This design was run with modified .lib files in place of the original ASAP7 PDK's. Gate delays, capacitances and power were changed (see the excerpt below), so these are not the results of the original ASAP7. The PDK's .lef, .gds and wire RC files are unchanged.

**config.mk**
```make
export PLATFORM = asap7
export DESIGN_NAME = dmem_arbiter
export DESIGN_NICKNAME = d
export VERILOG_FILES = /design/src/rtl/mem_pkg.sv /design/src/rtl/sat_counter.sv /design/src/rtl/dmem_arbiter.sv
export SDC_FILE = /design/constraint.sdc
export NUM_CORES = 1
export LEC_CHECK = 0
export BUFFER_PORTS_ARGS = -buffer_cell BUFx2_ASAP7_75t_R
export CAP_MARGIN = 20
export CELL_PAD_IN_SITES_DETAIL_PLACEMENT = 0
export CELL_PAD_IN_SITES_GLOBAL_PLACEMENT = 2
export CORE_UTILIZATION = 29
export CORNER = TC
export CTS_CLUSTER_DIAMETER = 5
export DETAILED_ROUTE_END_ITERATION = 16
export PLACE_DENSITY = 0.9
export SLEW_MARGIN = 20
export SYNTH_ARGS = -nofsm -noshare
export SYNTH_HDL_FRONTEND = slang
export SYNTH_SLANG_ARGS = --single-unit
export TC_NLDM_LIB_FILES = /design/modified/asap7sc7p5t_AO_RVT_TT_nldm_211120.lib /design/modified/asap7sc7p5t_INVBUF_RVT_TT_nldm_220122.lib /design/modified/asap7sc7p5t_OA_RVT_TT_nldm_211120.lib /design/modified/asap7sc7p5t_SIMPLE_RVT_TT_nldm_211120.lib /design/modified/asap7sc7p5t_SEQ_RVT_TT_nldm_220123.lib
```
**constraint.sdc**
```tcl
# times in ps, capacitances in fF
create_clock -name clk -period 250 [get_ports clk]
set_input_delay 25 -clock clk [delete_from_list [all_inputs] [get_ports clk]]
set_output_delay 25 -clock clk [all_outputs]
set_load 1 [all_outputs]
```
**src/rtl/mem_pkg.sv**
```systemverilog
// rtl/mem_pkg.sv - shared types and sizes for the data-memory arbiter
package mem_pkg;

    typedef enum logic [1:0] {
        NONE = 2'd0,
        CPU  = 2'd1,
        VGA  = 2'd2
    } owner_e;

    localparam int DMEM_ADDR_W = 10;

endpackage

```
**src/rtl/sat_counter.sv**
```systemverilog
// rtl/sat_counter.sv - saturating up-counter with synchronous clear
module sat_counter #(
    parameter int MAX = 4,
    parameter int W   = $clog2(MAX + 1)
) (
    input  logic         clk,
    input  logic         rstn,
    input  logic         inc,
    input  logic         clr,
    output logic [W-1:0] cnt
);

    localparam logic [W-1:0] MAX_V = W'(MAX);

    logic [W-1:0] cnt_q;
    logic [W-1:0] cnt_d;

    always_comb begin
        cnt_d = cnt_q;
        if (clr) begin
            cnt_d = '0;
        end else if (inc && (cnt_q != MAX_V)) begin
            cnt_d = cnt_q + 1'b1;
        end
    end

    always_ff @(posedge clk or negedge rstn) begin
        if (!rstn) begin
            cnt_q <= '0;
        end else begin
            cnt_q <= cnt_d;
        end
    end

    assign cnt = cnt_q;

endmodule

```
**src/rtl/dmem_arbiter.sv**
```systemverilog
// rtl/dmem_arbiter.sv - CPU/VGA arbiter for the single-port data memory
module dmem_arbiter
    import mem_pkg::*;
#(
    parameter int ADDR_W       = DMEM_ADDR_W,
    parameter int VGA_MAX_WAIT = 4
) (
    input  logic              clk,
    input  logic              rstn,
    input  logic              cpu_req,
    input  logic              cpu_we,
    input  logic [ADDR_W-1:0] cpu_addr,
    input  logic [31:0]       cpu_wdata,
    output logic              cpu_stall,
    output logic              cpu_rvalid,
    output logic [31:0]       cpu_rdata,
    input  logic              vga_req,
    input  logic [ADDR_W-1:0] vga_addr,
    output logic              vga_gnt,
    output logic              vga_rvalid,
    output logic [31:0]       vga_rdata,
    output logic              mem_en,
    output logic              mem_we,
    output logic [ADDR_W-1:0] mem_addr,
    output logic [31:0]       mem_wdata,
    input  logic [31:0]       mem_rdata
);

    localparam int CNT_W = $clog2(VGA_MAX_WAIT + 1);
    localparam logic [CNT_W-1:0] WAIT_LIMIT = CNT_W'(VGA_MAX_WAIT);

    logic [CNT_W-1:0] wait_cnt;
    logic             force_v;
    logic             gnt_v;
    logic             gnt_c;
    owner_e           rsp_owner_q;
    owner_e           rsp_owner_d;
    logic [31:0]      cpu_rdata_q;
    logic [31:0]      cpu_rdata_d;
    logic [31:0]      vga_rdata_q;
    logic [31:0]      vga_rdata_d;

    // Grants are suppressed while reset is held so the memory stays idle.
    assign force_v   = vga_req && (wait_cnt == WAIT_LIMIT);
    assign gnt_v     = rstn && vga_req && (!cpu_req || force_v);
    assign gnt_c     = rstn && cpu_req && !gnt_v;
    assign cpu_stall = cpu_req && !gnt_c;
    assign vga_gnt   = gnt_v;

    sat_counter #(
        .MAX (VGA_MAX_WAIT),
        .W   (CNT_W)
    ) u_wait_cnt (
        .clk  (clk),
        .rstn (rstn),
        .inc  (vga_req && !gnt_v),
        .clr  (!vga_req || gnt_v),
        .cnt  (wait_cnt)
    );

    always_comb begin
        mem_en    = 1'b0;
        mem_we    = 1'b0;
        mem_addr  = '0;
        mem_wdata = '0;
        if (gnt_c) begin
            mem_en    = 1'b1;
            mem_we    = cpu_we;
            mem_addr  = cpu_addr;
            mem_wdata = cpu_wdata;
        end else if (gnt_v) begin
            mem_en    = 1'b1;
            mem_addr  = vga_addr;
        end
    end

    // Read data passes straight through in the response cycle and is held afterwards.
    always_comb begin
        rsp_owner_d = NONE;
        if (gnt_c && !cpu_we) begin
            rsp_owner_d = CPU;
        end else if (gnt_v) begin
            rsp_owner_d = VGA;
        end
        cpu_rvalid  = (rsp_owner_q == CPU);
        vga_rvalid  = (rsp_owner_q == VGA);
        cpu_rdata   = cpu_rvalid ? mem_rdata : cpu_rdata_q;
        vga_rdata   = vga_rvalid ? mem_rdata : vga_rdata_q;
        cpu_rdata_d = cpu_rdata;
        vga_rdata_d = vga_rdata;
    end

    always_ff @(posedge clk or negedge rstn) begin
        if (!rstn) begin
            rsp_owner_q <= NONE;
            cpu_rdata_q <= '0;
            vga_rdata_q <= '0;
        end else begin
            rsp_owner_q <= rsp_owner_d;
            cpu_rdata_q <= cpu_rdata_d;
            vga_rdata_q <= vga_rdata_d;
        end
    end

endmodule
```
**asap7_excerpts/config.mk**
```make
# Some lines of asap7/config.mk
# The design's config.mk overrides what is set with ?=.
export DONT_USE_CELLS          = *x1p*_ASAP7* *xp*_ASAP7*
export DONT_USE_CELLS          += SDF* ICG*
export IO_PLACER_H             ?= M4
export IO_PLACER_V             ?= M5
export PLACE_DENSITY ?= 0.60
export MIN_ROUTING_LAYER       ?= M2
export MIN_CLK_ROUTING_LAYER   ?= M4
export MAX_ROUTING_LAYER       ?= M7
```
**asap7_excerpts/tech.lef**
```lef
# Some lines of asap7/lef/asap7_tech_1x_201209.lef
LAYER M2
  TYPE ROUTING ;
  DIRECTION HORIZONTAL ;
  WIDTH 0.018 ;
  PITCH 0.045 0.036 ;
END M2
LAYER M3
  TYPE ROUTING ;
  DIRECTION VERTICAL ;
  PITCH 0.036 ;
  WIDTH 0.018 ;
END M3
LAYER M4
  TYPE ROUTING ;
  DIRECTION HORIZONTAL ;
  PITCH 0.048 ;
  WIDTH 0.024 ;
END M4
LAYER M5
  TYPE ROUTING ;
  DIRECTION VERTICAL ;
  PITCH 0.048 ;
  WIDTH 0.024 ;
END M5
LAYER M6
  TYPE ROUTING ;
  DIRECTION HORIZONTAL ;
  PITCH 0.064 ;
  WIDTH 0.032 ;
END M6
LAYER M7
  TYPE ROUTING ;
  DIRECTION VERTICAL ;
  PITCH 0.064 ;
  WIDTH 0.032 ;
  TYPE ROUTING ;
  DIRECTION VERTICAL ;
END M7
# Some lines of asap7/lef/asap7sc7p5t_28_R_1x_220121a.lef
SITE asap7sc7p5t
  CLASS CORE ;
  SIZE 0.054 BY 0.270 ;
END asap7sc7p5t
```
**asap7_excerpts/setRC.tcl**
```tcl
# Some lines of asap7/setRC.tcl
# Resistance in kohm and capacitance in fF, per um of wire. Final timing uses extracted values instead.
set_layer_rc -layer M2 -resistance 4.62311E-02 -capacitance 1.84542E-01
set_layer_rc -layer M3 -resistance 3.63251E-02 -capacitance 1.53955E-01
set_layer_rc -layer M4 -resistance 2.03083E-02 -capacitance 1.89434E-01
set_layer_rc -layer M5 -resistance 1.93005E-02 -capacitance 1.71593E-01
set_layer_rc -layer M6 -resistance 1.18619E-02 -capacitance 1.76146E-01
set_layer_rc -layer M7 -resistance 1.25311E-02 -capacitance 1.47030E-01
set_wire_rc -signal -resistance 3.23151E-02 -capacitance 1.73323E-01
set_wire_rc -clock -resistance 5.13971E-02 -capacitance 1.44549E-01
```
**asap7_excerpts/modified/cells.lib**
```liberty
/* Modified .lib (not the original ASAP7 values) */
/* Excerpt of the modified library that the flow read. It holds, for a selection of cell families,
   the type with the most instances after synthesis (run 1). It also covers part of the worst setup
   path after synthesis (run 1). Some of that path's arcs have their delay table, with only the
   index points near the path's slews and loads. The other tables are samples, cut to their first
   index points. All files have the units and conditions of the first. Other cells, attributes and
   tables are omitted. */
/* /design/modified/asap7sc7p5t_AO_RVT_TT_nldm_211120.lib (modified) */
library (asap7sc7p5t_AO_RVT_TT_nldm_211120) {
  delay_model : table_lookup;
  capacitive_load_unit (1,ff);
  leakage_power_unit : "1pW";
  time_unit : "1ps";
  voltage_unit : "1V";
  nom_voltage : 0.7;
  lu_table_template (delay_template_7x7_x1) {
    variable_1 : input_net_transition;
    variable_2 : total_output_net_capacitance;
  }
  cell (AO32x1_ASAP7_75t_R) {
    area : 0.11664;
    leakage_power () {
      value : 98.7268;
    }
    pin (Y) {
      direction : output;
      function : "(A1 * A2 * A3) + (B1 * B2)";
      max_capacitance : 46.08;
      timing () {
        related_pin : "A1";
        timing_sense : positive_unate;
        timing_type : combinational;
        cell_rise (delay_template_7x7_x1) {
          index_1 ("5, 10, 20");
          index_2 ("0.72, 1.44");
          values ( \
            "14.3031, 16.6753", \
            "15.139, 17.5459", \
            "17.1221, 19.5226" \
          );
        }
      }
    }
    pin (A1) {
      direction : input;
      capacitance : 0.522495;
    }
    pin (A2) {
      direction : input;
      capacitance : 0.433547;
    }
    pin (A3) {
      direction : input;
      capacitance : 0.48394;
    }
    pin (B1) {
      direction : input;
      capacitance : 0.460773;
    }
    pin (B2) {
      direction : input;
      capacitance : 0.417178;
    }
  }
}
/* /design/modified/asap7sc7p5t_INVBUF_RVT_TT_nldm_220122.lib (modified) */
library (asap7sc7p5t_INVBUF_RVT_TT_nldm_211120) {
  lu_table_template (delay_template_7x7_x1) {
    variable_1 : input_net_transition;
    variable_2 : total_output_net_capacitance;
  }
  cell (BUFx2_ASAP7_75t_R) {
    area : 0.0729;
    leakage_power () {
      value : 125.512;
    }
    pin (Y) {
      direction : output;
      function : "A";
      max_capacitance : 92.16;
    }
    pin (A) {
      direction : input;
      capacitance : 0.667849;
    }
  }
  cell (BUFx6f_ASAP7_75t_R) {
    area : 0.1458;
    pin (Y) {
      direction : output;
      function : "A";
      max_capacitance : 184.32;
      timing () {
        related_pin : "A";
        timing_sense : positive_unate;
        timing_type : combinational;
        cell_rise (delay_template_7x7_x1) {
          index_1 ("40, 80, 160");
          index_2 ("2.88, 5.76, 11.52");
          values ( \
            "27.9226, 30.7255, 35.5704", \
            "35.6032, 38.5376, 43.4668", \
            "45.6807, 48.931, 54.1112" \
          );
        }
        cell_fall (delay_template_7x7_x1) {
          index_1 ("20, 40, 80");
          index_2 ("5.76, 11.52");
          values ( \
            "26.5312, 30.7888", \
            "33.4506, 37.8561", \
            "43.068, 47.6574" \
          );
        }
      }
    }
    pin (A) {
      direction : input;
      capacitance : 1.50359;
    }
  }
  cell (INVx1_ASAP7_75t_R) {
    area : 0.04374;
    leakage_power () {
      value : 56.7863;
    }
    pin (Y) {
      direction : output;
      function : "!A";
      max_capacitance : 46.08;
    }
    pin (A) {
      direction : input;
      capacitance : 0.787309;
    }
  }
  cell (INVx3_ASAP7_75t_R) {
    area : 0.0729;
    pin (Y) {
      direction : output;
      function : "!A";
      max_capacitance : 92.16;
      timing () {
        related_pin : "A";
        timing_sense : negative_unate;
        timing_type : combinational;
        cell_rise (delay_template_7x7_x1) {
          index_1 ("5, 10, 20");
          index_2 ("1.44, 2.88, 5.76");
          values ( \
            "5.50416, 7.44347, 11.1429", \
            "7.12088, 9.20799, 12.9294", \
            "9.45405, 12.2348, 16.5782" \
          );
        }
      }
    }
    pin (A) {
      direction : input;
      capacitance : 2.24391;
    }
  }
}
/* /design/modified/asap7sc7p5t_OA_RVT_TT_nldm_211120.lib (modified) */
library (asap7sc7p5t_OA_RVT_TT_nldm_211120) {
  lu_table_template (delay_template_7x7_x1) {
    variable_1 : input_net_transition;
    variable_2 : total_output_net_capacitance;
  }
  power_lut_template (power_template_7x7_x1) {
    variable_1 : input_transition_time;
    variable_2 : total_output_net_capacitance;
  }
  cell (OA21x2_ASAP7_75t_R) {
    area : 0.10206;
    leakage_power () {
      value : 172.487;
    }
    pin (Y) {
      direction : output;
      function : "(A1 * B) + (A2 * B)";
      max_capacitance : 92.16;
      internal_power () {
        related_pin : "B";
        when : "(!A1 * A2)";
        rise_power (power_template_7x7_x1) {
          index_1 ("5, 10, 20");
          index_2 ("1.44, 2.88");
          values ( \
            "0.171632, 0.179926", \
            "0.167973, 0.176017", \
            "0.163838, 0.167562" \
          );
        }
      }
    }
    pin (A1) {
      direction : input;
      capacitance : 0.715542;
    }
    pin (A2) {
      direction : input;
      capacitance : 0.754509;
    }
    pin (B) {
      direction : input;
      capacitance : 0.738724;
    }
  }
  cell (OA31x2_ASAP7_75t_R) {
    area : 0.2187;
    pin (Y) {
      direction : output;
      function : "(A1 * B1) + (A2 * B1) + (A3 * B1)";
      max_capacitance : 92.16;
      timing () {
        related_pin : "A1";
        timing_sense : positive_unate;
        timing_type : combinational;
        cell_rise (delay_template_7x7_x1) {
          index_1 ("5, 10");
          index_2 ("5.76, 11.52, 23.04");
          values ( \
            "42.3204, 55.6431, 81.1089", \
            "43.8988, 57.2295, 82.6879" \
          );
        }
      }
    }
    pin (A1) {
      direction : input;
      capacitance : 1.13747;
    }
    pin (A2) {
      direction : input;
      capacitance : 1.14335;
    }
    pin (A3) {
      direction : input;
      capacitance : 1.3721;
    }
    pin (B1) {
      direction : input;
      capacitance : 0.647322;
    }
  }
}
/* /design/modified/asap7sc7p5t_SIMPLE_RVT_TT_nldm_211120.lib (modified) */
library (asap7sc7p5t_SIMPLE_RVT_TT_nldm_211120) {
  lu_table_template (delay_template_7x7_x1) {
    variable_1 : input_net_transition;
    variable_2 : total_output_net_capacitance;
  }
  power_lut_template (power_template_7x7_x1) {
    variable_1 : input_transition_time;
    variable_2 : total_output_net_capacitance;
  }
  cell (AND2x2_ASAP7_75t_R) {
    area : 0.08748;
    leakage_power () {
      value : 154.28;
    }
    pin (Y) {
      direction : output;
      function : "(A * B)";
      max_capacitance : 92.16;
      timing () {
        related_pin : "B";
        timing_sense : positive_unate;
        timing_type : combinational;
        cell_rise (delay_template_7x7_x1) {
          index_1 ("10, 20, 40");
          index_2 ("1.44, 2.88");
          values ( \
            "19.1482, 22.4291", \
            "21.922, 25.1787", \
            "26.5589, 29.8952" \
          );
        }
      }
    }
    pin (A) {
      direction : input;
      capacitance : 0.575158;
    }
    pin (B) {
      direction : input;
      capacitance : 0.626323;
    }
  }
  cell (NAND2x1_ASAP7_75t_R) {
    area : 0.08748;
    leakage_power () {
      value : 124.08;
    }
    pin (Y) {
      direction : output;
      function : "(!A) + (!B)";
      max_capacitance : 46.08;
      timing () {
        related_pin : "A";
        timing_sense : negative_unate;
        timing_type : combinational;
        cell_rise (delay_template_7x7_x1) {
          index_1 ("5, 10");
          index_2 ("0.72, 1.44, 2.88");
          values ( \
            "6.74512, 8.67185, 12.4298", \
            "7.86013, 9.8501, 13.5955" \
          );
        }
      }
    }
    pin (A) {
      direction : input;
      capacitance : 1.0694;
    }
    pin (B) {
      direction : input;
      capacitance : 1.06956;
    }
  }
  cell (NOR2x1_ASAP7_75t_R) {
    area : 0.08748;
    leakage_power () {
      value : 63.1884;
    }
    pin (Y) {
      direction : output;
      function : "(!A * !B)";
      max_capacitance : 46.08;
      timing () {
        related_pin : "A";
        timing_sense : negative_unate;
        timing_type : combinational;
        cell_rise (delay_template_7x7_x1) {
          index_1 ("5, 10");
          index_2 ("0.72, 1.44, 2.88");
          values ( \
            "8.54645, 11.13, 16.2197", \
            "9.93105, 12.535, 17.6512" \
          );
        }
      }
    }
    pin (A) {
      direction : input;
      capacitance : 1.50204;
    }
    pin (B) {
      direction : input;
      capacitance : 1.52577;
    }
  }
  cell (OR3x1_ASAP7_75t_R) {
    area : 0.08748;
    leakage_power () {
      value : 133.362;
    }
    pin (Y) {
      direction : output;
      function : "(A) + (B) + (C)";
      max_capacitance : 46.08;
      timing () {
        related_pin : "A";
        timing_sense : positive_unate;
        timing_type : combinational;
        cell_rise (delay_template_7x7_x1) {
          index_1 ("5, 10");
          index_2 ("0.72, 1.44");
          values ( \
            "9.97853, 12.2737", \
            "11.2353, 13.5262" \
          );
        }
      }
      internal_power () {
        related_pin : "C";
        rise_power (power_template_7x7_x1) {
          index_1 ("5, 10");
          index_2 ("0.72, 1.44");
          values ( \
            "0.0705168, 0.0734672", \
            "0.0679169, 0.0708124" \
          );
        }
      }
    }
    pin (A) {
      direction : input;
      capacitance : 0.810367;
    }
    pin (B) {
      direction : input;
      capacitance : 0.757695;
    }
    pin (C) {
      direction : input;
      capacitance : 0.758087;
    }
  }
  cell (TIEHIx1_ASAP7_75t_R) {
    area : 0.04374;
    leakage_power () {
      value : 0.876833;
    }
    pin (H) {
      direction : output;
      function : "1";
    }
  }
  cell (XNOR2x2_ASAP7_75t_R) {
    area : 0.16038;
    leakage_power () {
      value : 314.594;
    }
    pin (Y) {
      direction : output;
      function : "(A * B) + (!A * !B)";
      max_capacitance : 92.16;
      timing () {
        related_pin : "A";
        timing_sense : positive_unate;
        timing_type : combinational;
        when : "B";
        cell_rise (delay_template_7x7_x1) {
          index_1 ("5, 10");
          index_2 ("1.44, 2.88, 5.76");
          values ( \
            "14.0768, 16.4524, 20.5322", \
            "14.819, 17.1943, 21.2749" \
          );
        }
      }
    }
    pin (A) {
      direction : input;
      capacitance : 0.992108;
    }
    pin (B) {
      direction : input;
      capacitance : 0.959155;
    }
  }
}
/* /design/modified/asap7sc7p5t_SEQ_RVT_TT_nldm_220123.lib (modified) */
library (asap7sc7p5t_SEQ_RVT_TT_nldm_220123) {
  lu_table_template (delay_template_7x7) {
    variable_1 : input_net_transition;
    variable_2 : total_output_net_capacitance;
  }
  power_lut_template (passive_power_template_7x1) {
    variable_1 : input_transition_time;
  }
  cell (DFFASRHQNx1_ASAP7_75t_R) {
    area : 0.37908;
    leakage_power () {
      value : 441.489;
    }
    pin (QN) {
      direction : output;
      function : "IQN";
      max_capacitance : 46.08;
      timing () {
        related_pin : "CLK";
        timing_sense : non_unate;
        timing_type : rising_edge;
        cell_fall (delay_template_7x7) {
          index_1 ("5, 10, 20");
          index_2 ("1.44, 2.88, 5.76");
          values ( \
            "48.2504, 55.7894, 66.9356", \
            "49.6821, 57.2247, 68.3708", \
            "52.47, 60.0141, 71.1623" \
          );
        }
      }
    }
    pin (CLK) {
      direction : input;
      capacitance : 0.615656;
      internal_power () {
        when : "(!D * !RESETN * !SETN * !QN)";
        rise_power (passive_power_template_7x1) {
          index_1 ("5, 10, 20");
          values ( \
            "0.234972, 0.232415, 0.228121" \
          );
        }
      }
    }
    pin (D) {
      direction : input;
      capacitance : 0.747033;
    }
    pin (RESETN) {
      direction : input;
      capacitance : 0.983921;
    }
    pin (SETN) {
      direction : input;
      capacitance : 1.43567;
    }
    ff (IQN,IQNN) {
      clear : "!SETN";
      clocked_on : "CLK";
      next_state : "!D";
      preset : "!RESETN";
    }
  }
}
```
# results with the modified .lib
Use of the excerpt's cells after synthesis (run 1).
Cells by type: DFFASRHQNx1 (count 69, total area 26.157 um2); INVx1 (count 68, total area 2.974 um2); OA21x2 (count 65, total area 6.634 um2); OR3x1 (count 65, total area 5.686 um2); AND2x2 (count 33, total area 2.887 um2); BUFx2 (count 13, total area 0.948 um2); AO32x1 (count 10, total area 1.166 um2); BUFx6f (count 7, total area 1.021 um2); OA31x2 (count 1, total area 0.219 um2); XNOR2x2 (count 1, total area 0.160 um2); NAND2x1 (count 1, total area 0.087 um2); NOR2x1 (count 1, total area 0.087 um2); INVx3 (count 1, total area 0.073 um2); TIEHIx1 (count 1, total area 0.044 um2); types not in the excerpt (8) (count 20, total area 2.595 um2); total (count 356, total area 50.738 um2).

Slew, load and delay along the worst setup path after synthesis (run 1). Ideal clock, no wire load.

Kind: register -> output. Launch clock arrival: 0.0 ps.

Arcs: DFFASRHQNx1 (arc CLK->QN, transitions rise->fall, input slew 0.0 ps, fanout 1, output load 1.50 fF, cell delay 47.2 ps, arrival at the output 47.2 ps); BUFx6f (arc A->Y, transitions fall->fall, input slew 23.4 ps, fanout 6, output load 7.53 fF, cell delay 29.0 ps, arrival at the output 76.2 ps); INVx3 (arc A->Y, transitions fall->rise, input slew 15.3 ps, fanout 1, output load 1.12 fF, cell delay 7.8 ps, arrival at the output 84.0 ps); OA31x2 (arc A1->Y, transitions rise->rise, input slew 8.0 ps, fanout 9, output load 8.31 fF, cell delay 49.2 ps, arrival at the output 133.1 ps); BUFx6f (arc A->Y, transitions rise->rise, input slew 46.7 ps, fanout 10, output load 7.35 fF, cell delay 33.4 ps, arrival at the output 166.5 ps); AND2x2 (arc B->Y, transitions rise->rise, input slew 18.3 ps, fanout 1, output load 1.00 fF, cell delay 20.4 ps, arrival at the output 187.0 ps).

Arrival: 187.0 ps. Required time: 225.0 ps. Path slack: 38.0 ps.

# results with the modified .lib
==> run metrics, run 1 <==
post-placement cell area 69.87 um^2; Synth top cells by count DFFASRHQNx1, INVx1, OA21x2, OR3x1, AND2x2; Post-Syn Area 50.74 um^2; total power 0.9181 mW; CTS tree built; total die area 231.9 um^2; fin. max-slew vios 0; first-pass GRT wire length 2.339 mm; Hold Vio Cnt, Final 0; syn_area_per_cell 0.1425 um^2; die height 15.23 um; DIE WIDTH 15.23 um; 1st-pass router iterations 4; design area 77.71 um^2; Inst Count DP 707; worst vdd ir 2.947 mV; CTS Buf Count 9; final setup fails 111; number of DRC markers in iteration 0 106; H-tree levels 3; # rows 48; GR Util M4 3.951%; Area Overhead vs Synth 53.16%; power per cell area 11810 nW/um^2; ranking of synthesized cells by area DFFASRHQNx1, OA21x2, OR3x1, INVx1, AND2x2; sequential-to-total area share from yosys stat 51.55%; Clock Sinks 69; Routed WL per cell 1.983 um; Setup TNS Final -5636 ps; synthesized instance count 356; core area 170.8 um^2; grt total ovfl 0; via count 4674; Clk pin slew, worst setup/hold paths 30 ps; Tot GR Track Use 8.071%; crit share post-route 123.9%; vias per cell 6.039; most frequent cell after synthesis DFFASRHQNx1; crit path capture type output pin; # IOs 201; ys async rst share 100.0%; final wirelength 1.535 mm; number of global-route vias before repair 4572; clock root buffer BUFx4; Max clock buf depth 2; Post-Route Skew 4.966 ps; Ys Warns 1; M2 track demand over resource 17.19%; Worst EP required 225 ps; later-pin clock latency in the skew report 76 ps; #FFs+latches synth 69; GR Util M3 15.15%; crit start category flop; GPL Wtd Cong 0.5562; final instance count without filler cells 774; predominant post-synthesis flop cell DFFASRHQNx1; grt peak-use layer M2; ant diodes 0; worst-path fanout max 17; worst rel slew slack 50.60%; WP data arrival 285 ps; Worst-Margin Slew 158.1 ps; port bufs 200; violated checks setup timing; Max Clock Freq 3228 MHz; Synth area leader DFFASRHQNx1; Filler cells 887; Period minus WS final 309.8 ps; crit path kind reg2out; leakage power 69.72 nW; Netlist cell types 22; post-route antenna net violation count 0; worst slack at placement 20.30 ps; post-synth top area share 51.55%; share of cells above drive strength 1 57.82%; largest net degree at the start of global routing 55; max_cap viols 0; RSZ-0062 raised after global routing yes; class of the worst hold path in2async; DRC 0; status complete, but fails checks; initial core utilization 29.71%; Final HPWL DP 1.088 mm; worst reg2reg path depth 3; Final #Nets 764; setup slack after layout -59.82 ps
## final cells by class
cell class | instances | area, um^2 | area share, %
flip-flops and latches | 69 | 26.16 | 33.66
repair buffers | 265 | 21.80 | 28.05
multi-input cells | 190 | 19.49 | 25.08
inverters | 71 | 3.178 | 4.090
tie cells | 69 | 3.018 | 3.884
well taps | 96 | 2.799 | 3.602
clock buffers | 9 | 0.9185 | 1.182
clock inverters | 5 | 0.3499 | 0.4503
## cells in the final DEF (no fill, tap or decap), types with 3 or more instances in the layout
cell,netlist,final
DFFASRHQNx1,69,69
BUFx6f,7,18
BUFx2,13,191
BUFx3,5,54
OA21x2,65,65
INVx1,68,67
AND2x6,0,3
AND2x4,6,9
TIEHIx1,1,69
INVx2,2,6
AO32x1,10,10
AND2x2,33,28
OR3x1,65,65
BUFx4,0,9
## cell families after synthesis
group | after synthesis | share of synthesized area, %
simple gates | 106 | 18.97
other cells | 1 | 0.08621
compound gates | 81 | 17.64
flops | 69 | 51.55
buf+inv | 98 | 11.44
xor+xnor | 1 | 0.3161
## state kept, by name, indices dropped and copies added (netlist names)
| signal | flops |
|---|---|
| cpu_rdata_q | 32 |
| vga_rdata_q | 32 |
| u_wait_cnt.cnt | 3 |
| rsp_owner_q | 2 |
## power by group
group	total [mW]	internal, mW	switching [mW]
sequential	0.351	0.327	0.0231
clock	0.214	0.0677	0.146
combinational	0.353	0.182	0.171
## per-stage QoR
step	hold WS, ps	utilization, %
after detailed placement	59.01	40.92
after global routing	2.696	45.51
after floorplan	7.435	-
after CTS	4.702	45.22
final	5.224	45.51
after global placement	57.48	40.92
## per-layer routing
| layer | share of wire, % | wire length [um] | up-vias |
|---|---|---|---|
| M7 | 0 | 0 | - |
| M2 | 37 | 562 | 2464 |
| M4 | 12 | 178 | 130 |
| M6 | 0 | 0 | 0 |
| M1 | - | - | 1716 |
| M3 | 45 | 697 | 364 |
| M5 | 6.3 | 97 | 0 |
## timing repair
action / CTS / global route
setup endpoints to repair: 111 / 111
hold buffers: 39 / 0
pin swaps: 27 / 4
hold endpoints to repair: 105 / 0
cloned: 4 / 1
setup buffers: 6 / 4
resized for setup: 80 / 6
## worst max-delay path: stages (launching register included)
cell	delay, ps
DFFASRHQNx1	63
INVx3	11
OA31x2	38
BUFx3	27
BUFx12f	24
AND2x2	21
BUFx2	21
## worst paths after layout
check / end / from / slack, ps
setup reg to reg: vga_rdata_q[15] / rsp_owner_q[1] / 48
min in group clk: vga_rdata_q[19] / mem_rdata[19] / 10
max in group asynchronous: cpu_rdata_q[0] / rstn / 189
hold / removal: vga_rdata_q[31] / rstn / 5
hold reg to reg: vga_rdata_q[0] / vga_rdata_q[0] / 67
setup / recovery: mem_wdata[26] / u_wait_cnt.cnt[1] / -60
No activity file was read; power rests on OpenSTA's default activity.
==> inputs of run 2 (changes only) <==
--- a/config.mk
+++ b/config.mk
@@ -5,6 +5,7 @@
 export SDC_FILE = /design/constraint.sdc
 export NUM_CORES = 1
 export LEC_CHECK = 0
+export ABC_CLOCK_PERIOD_IN_PS = 320
 export BUFFER_PORTS_ARGS = -buffer_cell BUFx2_ASAP7_75t_R
 export CAP_MARGIN = 20
 export CELL_PAD_IN_SITES_DETAIL_PLACEMENT = 0
==> constraint.sdc (replaced) <==
# times in ps, capacitances in fF
create_clock -name clk -period 320 [get_ports clk]
set_input_delay 32 -clock clk [delete_from_list [all_inputs] [get_ports clk]]
set_output_delay 32 -clock clk [all_outputs]
set_load 1 [all_outputs]
# results with the modified .lib
==> run 2 against run 1 <==
Effect of this change: the run still ends with setup timing unresolved; worst setup slack better by 53 ps; first-iteration DRC count shrank 5.7%; utilization fell by 0.94 points; non-clock buffer count fell by 6; critical endpoint is now cpu_rdata[23].
==> run metrics, run 2 (synthesis gave the netlist of run 1 again) <==
Max clock buf depth 2 (unchanged); Tot GR Track Use 7.851% (-0.22 points); CTS Buf Count 9 (unchanged); max_cap viols 0 (unchanged); fin. max-slew vios 0 (unchanged); WP data arrival 295 ps (+10 ps); critical path's slowest cell DFFASRHQNx1; crit start category flop; hold slack final 15.16 ps (+9.936 ps); # IOs 201 (unchanged); Area Overhead vs Synth 50.00%; WL M3 687 um (-1.4%); DIE WIDTH 15.23 um (unchanged); largest net degree at the start of global routing 73 (+33%); internal power 0.4539 mW (-21%); Clock Sinks 69 (unchanged); most common cell after layout, fill and taps aside BUFx2; number of DRC markers in iteration 0 100 (-5.7%); RSZ-0062 raised after global routing yes; Critical path buffers and inverters 2 (-2); worst hold stages 4; most frequent cells in the layout BUFx2, DFFASRHQNx1, TIEHIx1; combinational power share 37.4% (-1.1 points); worst reg2reg path depth 4 (+1); final setup fails 15 (-86%); worst-path fanout max 33 (+16); crit share post-route 102.0%; Largest delay share family, worst path flip-flops; grt total ovfl 0 (unchanged); port bufs 200 (unchanged); Sequential Power Share 37.9% (-0.3 points); vias per cell 5.992 (-0.77%); Hold Vio Cnt, Final 0 (unchanged); Worst EP required 288 ps (+63 ps); core area 170.8 um^2 (unchanged); switching part of the total power 37.27% (+0.16 points); # rows 48 (unchanged); 1st-pass router iterations 4 (unchanged); first-pass GRT wire length 2.283 mm (-2.4%); class of the worst hold path in2reg; post-route antenna net violation count 0 (unchanged); total power 0.7238 mW (-21%); Worst-Margin Slew 183.9 ps (+25.79 ps); worst reg2reg setup slack 92 ps (+44 ps); cell mode on critical path BUFx3; clock root buffer BUFx4; worst vdd ir 2.192 mV (-26%); setup slack after layout -6.505 ps (+53.31 ps); Clk pin slew, worst setup/hold paths 33 ps (+3 ps); final wirelength 1.506 mm (-1.9%); crit path capture type output pin; worst rel slew slack 42.54% (-8.1 points); H-tree levels 3 (unchanged); Post-Route Skew 5.154 ps (+0.1881 ps); leakage power 66.51 nW (-4.6%); Routed WL per cell 1.958 um (-1.3%); clock share of power 24.7% (+1.4 points); GPL Wtd Cong 0.5658 (+1.7%); number of global-route vias before repair 4432 (-3.1%); DRC 0 (unchanged); Final HPWL DP 1.063 mm (-2.3%); max incr delay on CP 71 ps (+7 ps); die height 15.23 um (unchanged); via count 4608 (-1.4%); total die area 231.9 um^2 (unchanged); Crit path depth 4 (-2); M2 WL 556 um (-1.1%); CTS tree built; critical path cell sequence BUFx3 -> AND2x6 -> OA21x2 -> BUFx3; status complete, but fails checks; crit path kind reg2out; share of cells above drive strength 1 57.36% (-0.46 points); Period minus WS final 326.5 ps; sw power 0.2698 mW (-21%); violated checks setup timing; Final #Nets 757 (-0.92%); Max Clock Freq 3063 MHz; later-pin clock latency in the skew report 77 ps (about the same); ant diodes 0 (unchanged); worst slack at placement 52.12 ps (+31.82 ps); initial core utilization 29.71% (unchanged); power per cell area 9510 nW/um^2 (-20%); M4 WL post-DR 160 um (-10%)
-- run 2: cell count changes in the layout (fill, tap and decap cells not counted), sizes merged --
cell | previous run | this run
AO31 | 2 | 1
INV | 76 | 77
BUF | 274 | 269
-- run 2: timing repair --
action,CTS,global route
pin swaps,2,32
endpoints found under the setup margin,84,94
setup buffers,4,5
hold buffers,39,0
hold endpoints to repair,68,0
cloned,2,1
gates resized for setup,11,47
-- run 2: power groups by stage --
stage               combinational, mW  clock, mW  sequential (mW)
global route                    0.285      0.191            0.276
CTS                             0.259      0.182            0.274
floorplan                       0.143          0            0.279
global placement                0.243          0            0.281
finish                          0.271      0.179            0.274
detailed placement              0.245          0            0.282
-- run 2: path summary, 6_finish.rpt --
path,start,endpoint
worst max-delay path,rsp_owner_q[1],cpu_rdata[23]
worst min-delay path,mem_rdata[13],cpu_rdata_q[13]
worst max register to register,rsp_owner_q[1],cpu_rdata_q[15]
worst min register to register,cpu_rdata_q[21],cpu_rdata_q[21]
max in group asynchronous,rstn,cpu_rdata_q[16]
min in group asynchronous,rstn,u_wait_cnt.cnt[1]
-- run 2: final cells by class --
type | instances | area [um^2]
fill | 921 | 94.65
clock inverter | 6 | 0.4520
tap | 96 | 2.799
inverter | 71 | 3.178
clock buffer | 10 | 1.035
sequential | 69 | 26.16
multi-input combinational | 189 | 18.97
timing repair buffer | 259 | 20.50
tie | 69 | 3.018
-- run 2: metal layers --
layer | vias up | GRT usage, % | share of wire (%)
M2 | 2454 | 16.75 | 37
M3 | 324 | 14.72 | 46
M1 | 1701 | - | -
M6 | 0 | 0 | 0
M5 | 0 | 3.485 | 6.8
M4 | 129 | 3.813 | 11
M7 | - | 0 | 0
-- run 2: metrics by stage --
| stage | utilization, % | area [um^2] | setup TNS, ps | std cells |
|---|---|---|---|---|
| after detailed placement | 40.68 | 69.46 | 0 | 703 |
| final | 44.57 | 76.11 | -64.08 | 769 |
| after global placement | 40.68 | 69.46 | 0 | 703 |
| after floorplan | - | 53.71 | 0 | 424 |
| after CTS | 43.62 | 74.49 | -101.2 | 763 |
| after global routing | 44.57 | 76.11 | -370.4 | 769 |
-- run 2: tightest hold or removal path: stages --
cell    delay, ps
BUFx2          17
BUFx2          21
OR3x1          20
OA21x2         19
==> inputs of run 3 (changes only) <==
--- a/config.mk
+++ b/config.mk
@@ -20,3 +20,4 @@
 export SYNTH_HDL_FRONTEND = slang
 export SYNTH_SLANG_ARGS = --single-unit
 export TC_NLDM_LIB_FILES = /design/modified/asap7sc7p5t_AO_RVT_TT_nldm_211120.lib /design/modified/asap7sc7p5t_INVBUF_RVT_TT_nldm_220122.lib /design/modified/asap7sc7p5t_OA_RVT_TT_nldm_211120.lib /design/modified/asap7sc7p5t_SIMPLE_RVT_TT_nldm_211120.lib /design/modified/asap7sc7p5t_SEQ_RVT_TT_nldm_220123.lib
+export TNS_END_PERCENT = 30
# results with the modified .lib
==> run 3 against run 2 <==
Effect of this change: utilization shrank 0.060 points; worst setup slack worse by 2.7 ps; the run still ends with setup timing unresolved; clock skew rose by 0.11 ps; critical path type unchanged; power shrank 0.19%.
==> run metrics, run 3 (synthesis gave the netlist of run 1 again) <==
first-pass GRT wire length 2.285 mm (about the same); setup slack after layout -9.184 ps (-2.679 ps); # IOs 201 (unchanged); critical path cell sequence BUFx3 -> AND2x6 -> OA21x2 -> BUFx3; Worst-Margin Slew 185.3 ps (+1.381 ps); Final #Nets 756 (-0.13%); port bufs 200 (unchanged); crit path launch rsp_owner_q[1]; Worst Min Path Start mem_rdata[8]; R2R Path Start rsp_owner_q[1]; worst slack at placement 52.12 ps (unchanged); max_cap viols 0 (unchanged); end of the critical path cpu_rdata[23]; 1st-pass router iterations 4 (unchanged); cell mode on critical path BUFx3; total die area 231.9 um^2 (unchanged); max incr delay on CP 70 ps (about the same); FF+latch area 26.16 um^2 (unchanged); grt total ovfl 0 (unchanged); crit start category flop; clock root buffer BUFx4; class of the worst hold path in2reg; multi-input logic area 18.97 um^2 (unchanged); worst reg2reg path depth 4 (unchanged); Routed WL per cell 1.965 um (+0.33%); status complete, but fails checks; WP data arrival 297 ps (+3 ps); worst reg2reg setup slack 90 ps (about the same); core area 170.8 um^2 (unchanged); Clk pin slew, worst setup/hold paths 33 ps (about the same); Area Overhead vs Synth 49.80%; Crit path depth 4 (unchanged); Max clock buf depth 2 (unchanged); post-layout util 44.51% (-0.060 points); leakage power 66.36 nW (-0.22%); Period minus WS final 329.2 ps (+2.679 ps); Final HPWL DP 1.063 mm (unchanged); fin. max-slew vios 0 (unchanged); number of global-route vias before repair 4431 (-0.023%); post-route antenna net violation count 0 (unchanged); most common cell after layout, fill and taps aside BUFx2; H-tree levels 3 (unchanged); M4 WL post-DR 156 um (-2.5%); ant diodes 0 (unchanged); initial core utilization 29.71% (unchanged); Tot GR Track Use 7.854% (about the same); hold slack final 15.20 ps (+0.03660 ps); DRC 0 (unchanged); share of cells above drive strength 1 57.29% (-0.063 points); via count 4584 (-0.52%); GPL Wtd Cong 0.5658 (unchanged); crit path kind reg2out; Largest delay share family, worst path flip-flops; CTS tree built; final setup fails 16 (+1); crit path capture type output pin; critical path's slowest cell DFFASRHQNx1; CTS Buf Count 9 (unchanged); Max Clock Freq 3038 MHz (-0.81%); top layer in use M5; violated checks setup timing; Filler cells 922 (+0.11%); Critical path buffers and inverters 2 (unchanged); worst vdd ir 2.199 mV (+0.32%); Clock Sinks 69 (unchanged); worst rel slew slack 42.11% (-0.43 points); number of DRC markers in iteration 0 83 (-17%); worst-path fanout max 33 (unchanged); largest net degree at the start of global routing 73 (unchanged); WL M3 689 um (+0.29%); power per cell area 9505 nW/um^2 (about the same); vias per cell 5.969 (-0.39%); # rows 48 (unchanged); later-pin clock latency in the skew report 77 ps (about the same); Inst Count DP 703 (unchanged); reg2reg end cpu_rdata_q[15]; DIE WIDTH 15.23 um (unchanged); crit share post-route 102.9% (+0.84 points); final wirelength 1.509 mm (+0.20%); Hold Vio Cnt, Final 0 (unchanged); Worst EP required 288 ps (about the same); Post-Route Skew 5.262 ps (+0.1088 ps); final instance count without filler cells 768 (-0.13%); most frequent cells in the layout BUFx2, DFFASRHQNx1, TIEHIx1; RSZ-0062 raised after global routing yes; die height 15.23 um (unchanged); M2 WL 562 um (+1.1%)
==> run 3: cell types whose count changed in the layout (fill, tap and decap cells not counted), sizes merged <==
cell  change
BUF       -1
==> run 3: power breakdown <==
| part | total [mW] | switching [mW] | leakage [nW] | internal [mW] |
|---|---|---|---|---|
| combinational | 0.270 | 0.132 | 45.1 | 0.138 |
| clock | 0.179 | 0.119 | 1.65 | 0.0595 |
| sequential | 0.274 | 0.0181 | 19.6 | 0.256 |
==> run 3: through the flow <==
stage / TNS, ps / power (mW) / cell area, um^2
2_1_floorplan: 0 / 0.4221 / 53.71
3_3_place_gp: 0 / 0.5247 / 69.46
4_1_cts: 0 / 0.7163 / 74.72
3_5_place_dp: 0 / 0.5267 / 69.46
6_report: -95.16 / 0.7224 / 76.01
5_1_grt: -372.3 / 0.7513 / 76.01
==> run 3: worst min path at each step <==
stage	end	slack, ps	cells after the start
floorplan	cpu_rdata_q[0]	14	0
global placement	rsp_owner_q[0]	65	3
detailed placement	rsp_owner_q[0]	65	3
CTS	vga_rdata_q[8]	12	4
global route	cpu_rdata_q[3]	10	4
finish	vga_rdata_q[8]	15	4
==> run 3: final cells by class <==
class / instances / share of cell area (%)
Inverter: 71 / 4.182
Clock buffer: 10 / 1.362
Clock inverter: 6 / 0.5947
Multi-Input combinational cell: 189 / 24.96
Tie cell: 69 / 3.971
Sequential cell: 69 / 34.41
Timing Repair Buffer: 258 / 26.84
Tap cell: 96 / 3.683
==> run 3: per-layer routing <==
layer	GRT usage, %	vias up
M4	3.813	129
M2	16.75	2441
M1	-	1699
M3	14.73	315
M6	0	0
M5	3.485	0
M7	0	-
==> run 3: repair_timing <==
item                                   CTS  global route
endpoints found under the hold margin   68             0
hold buffers                            39             0
setup endpoints to repair               84            94
resized for setup                       16            43
cloned                                   2             1
setup buffers                            4             4
pin swaps                                2            33
==> run 3: tightest hold or removal path, cell delays in order <==
cell and delay (ps):
BUFx2 17, BUFx2 21, OR3x1 20, OA21x2 19
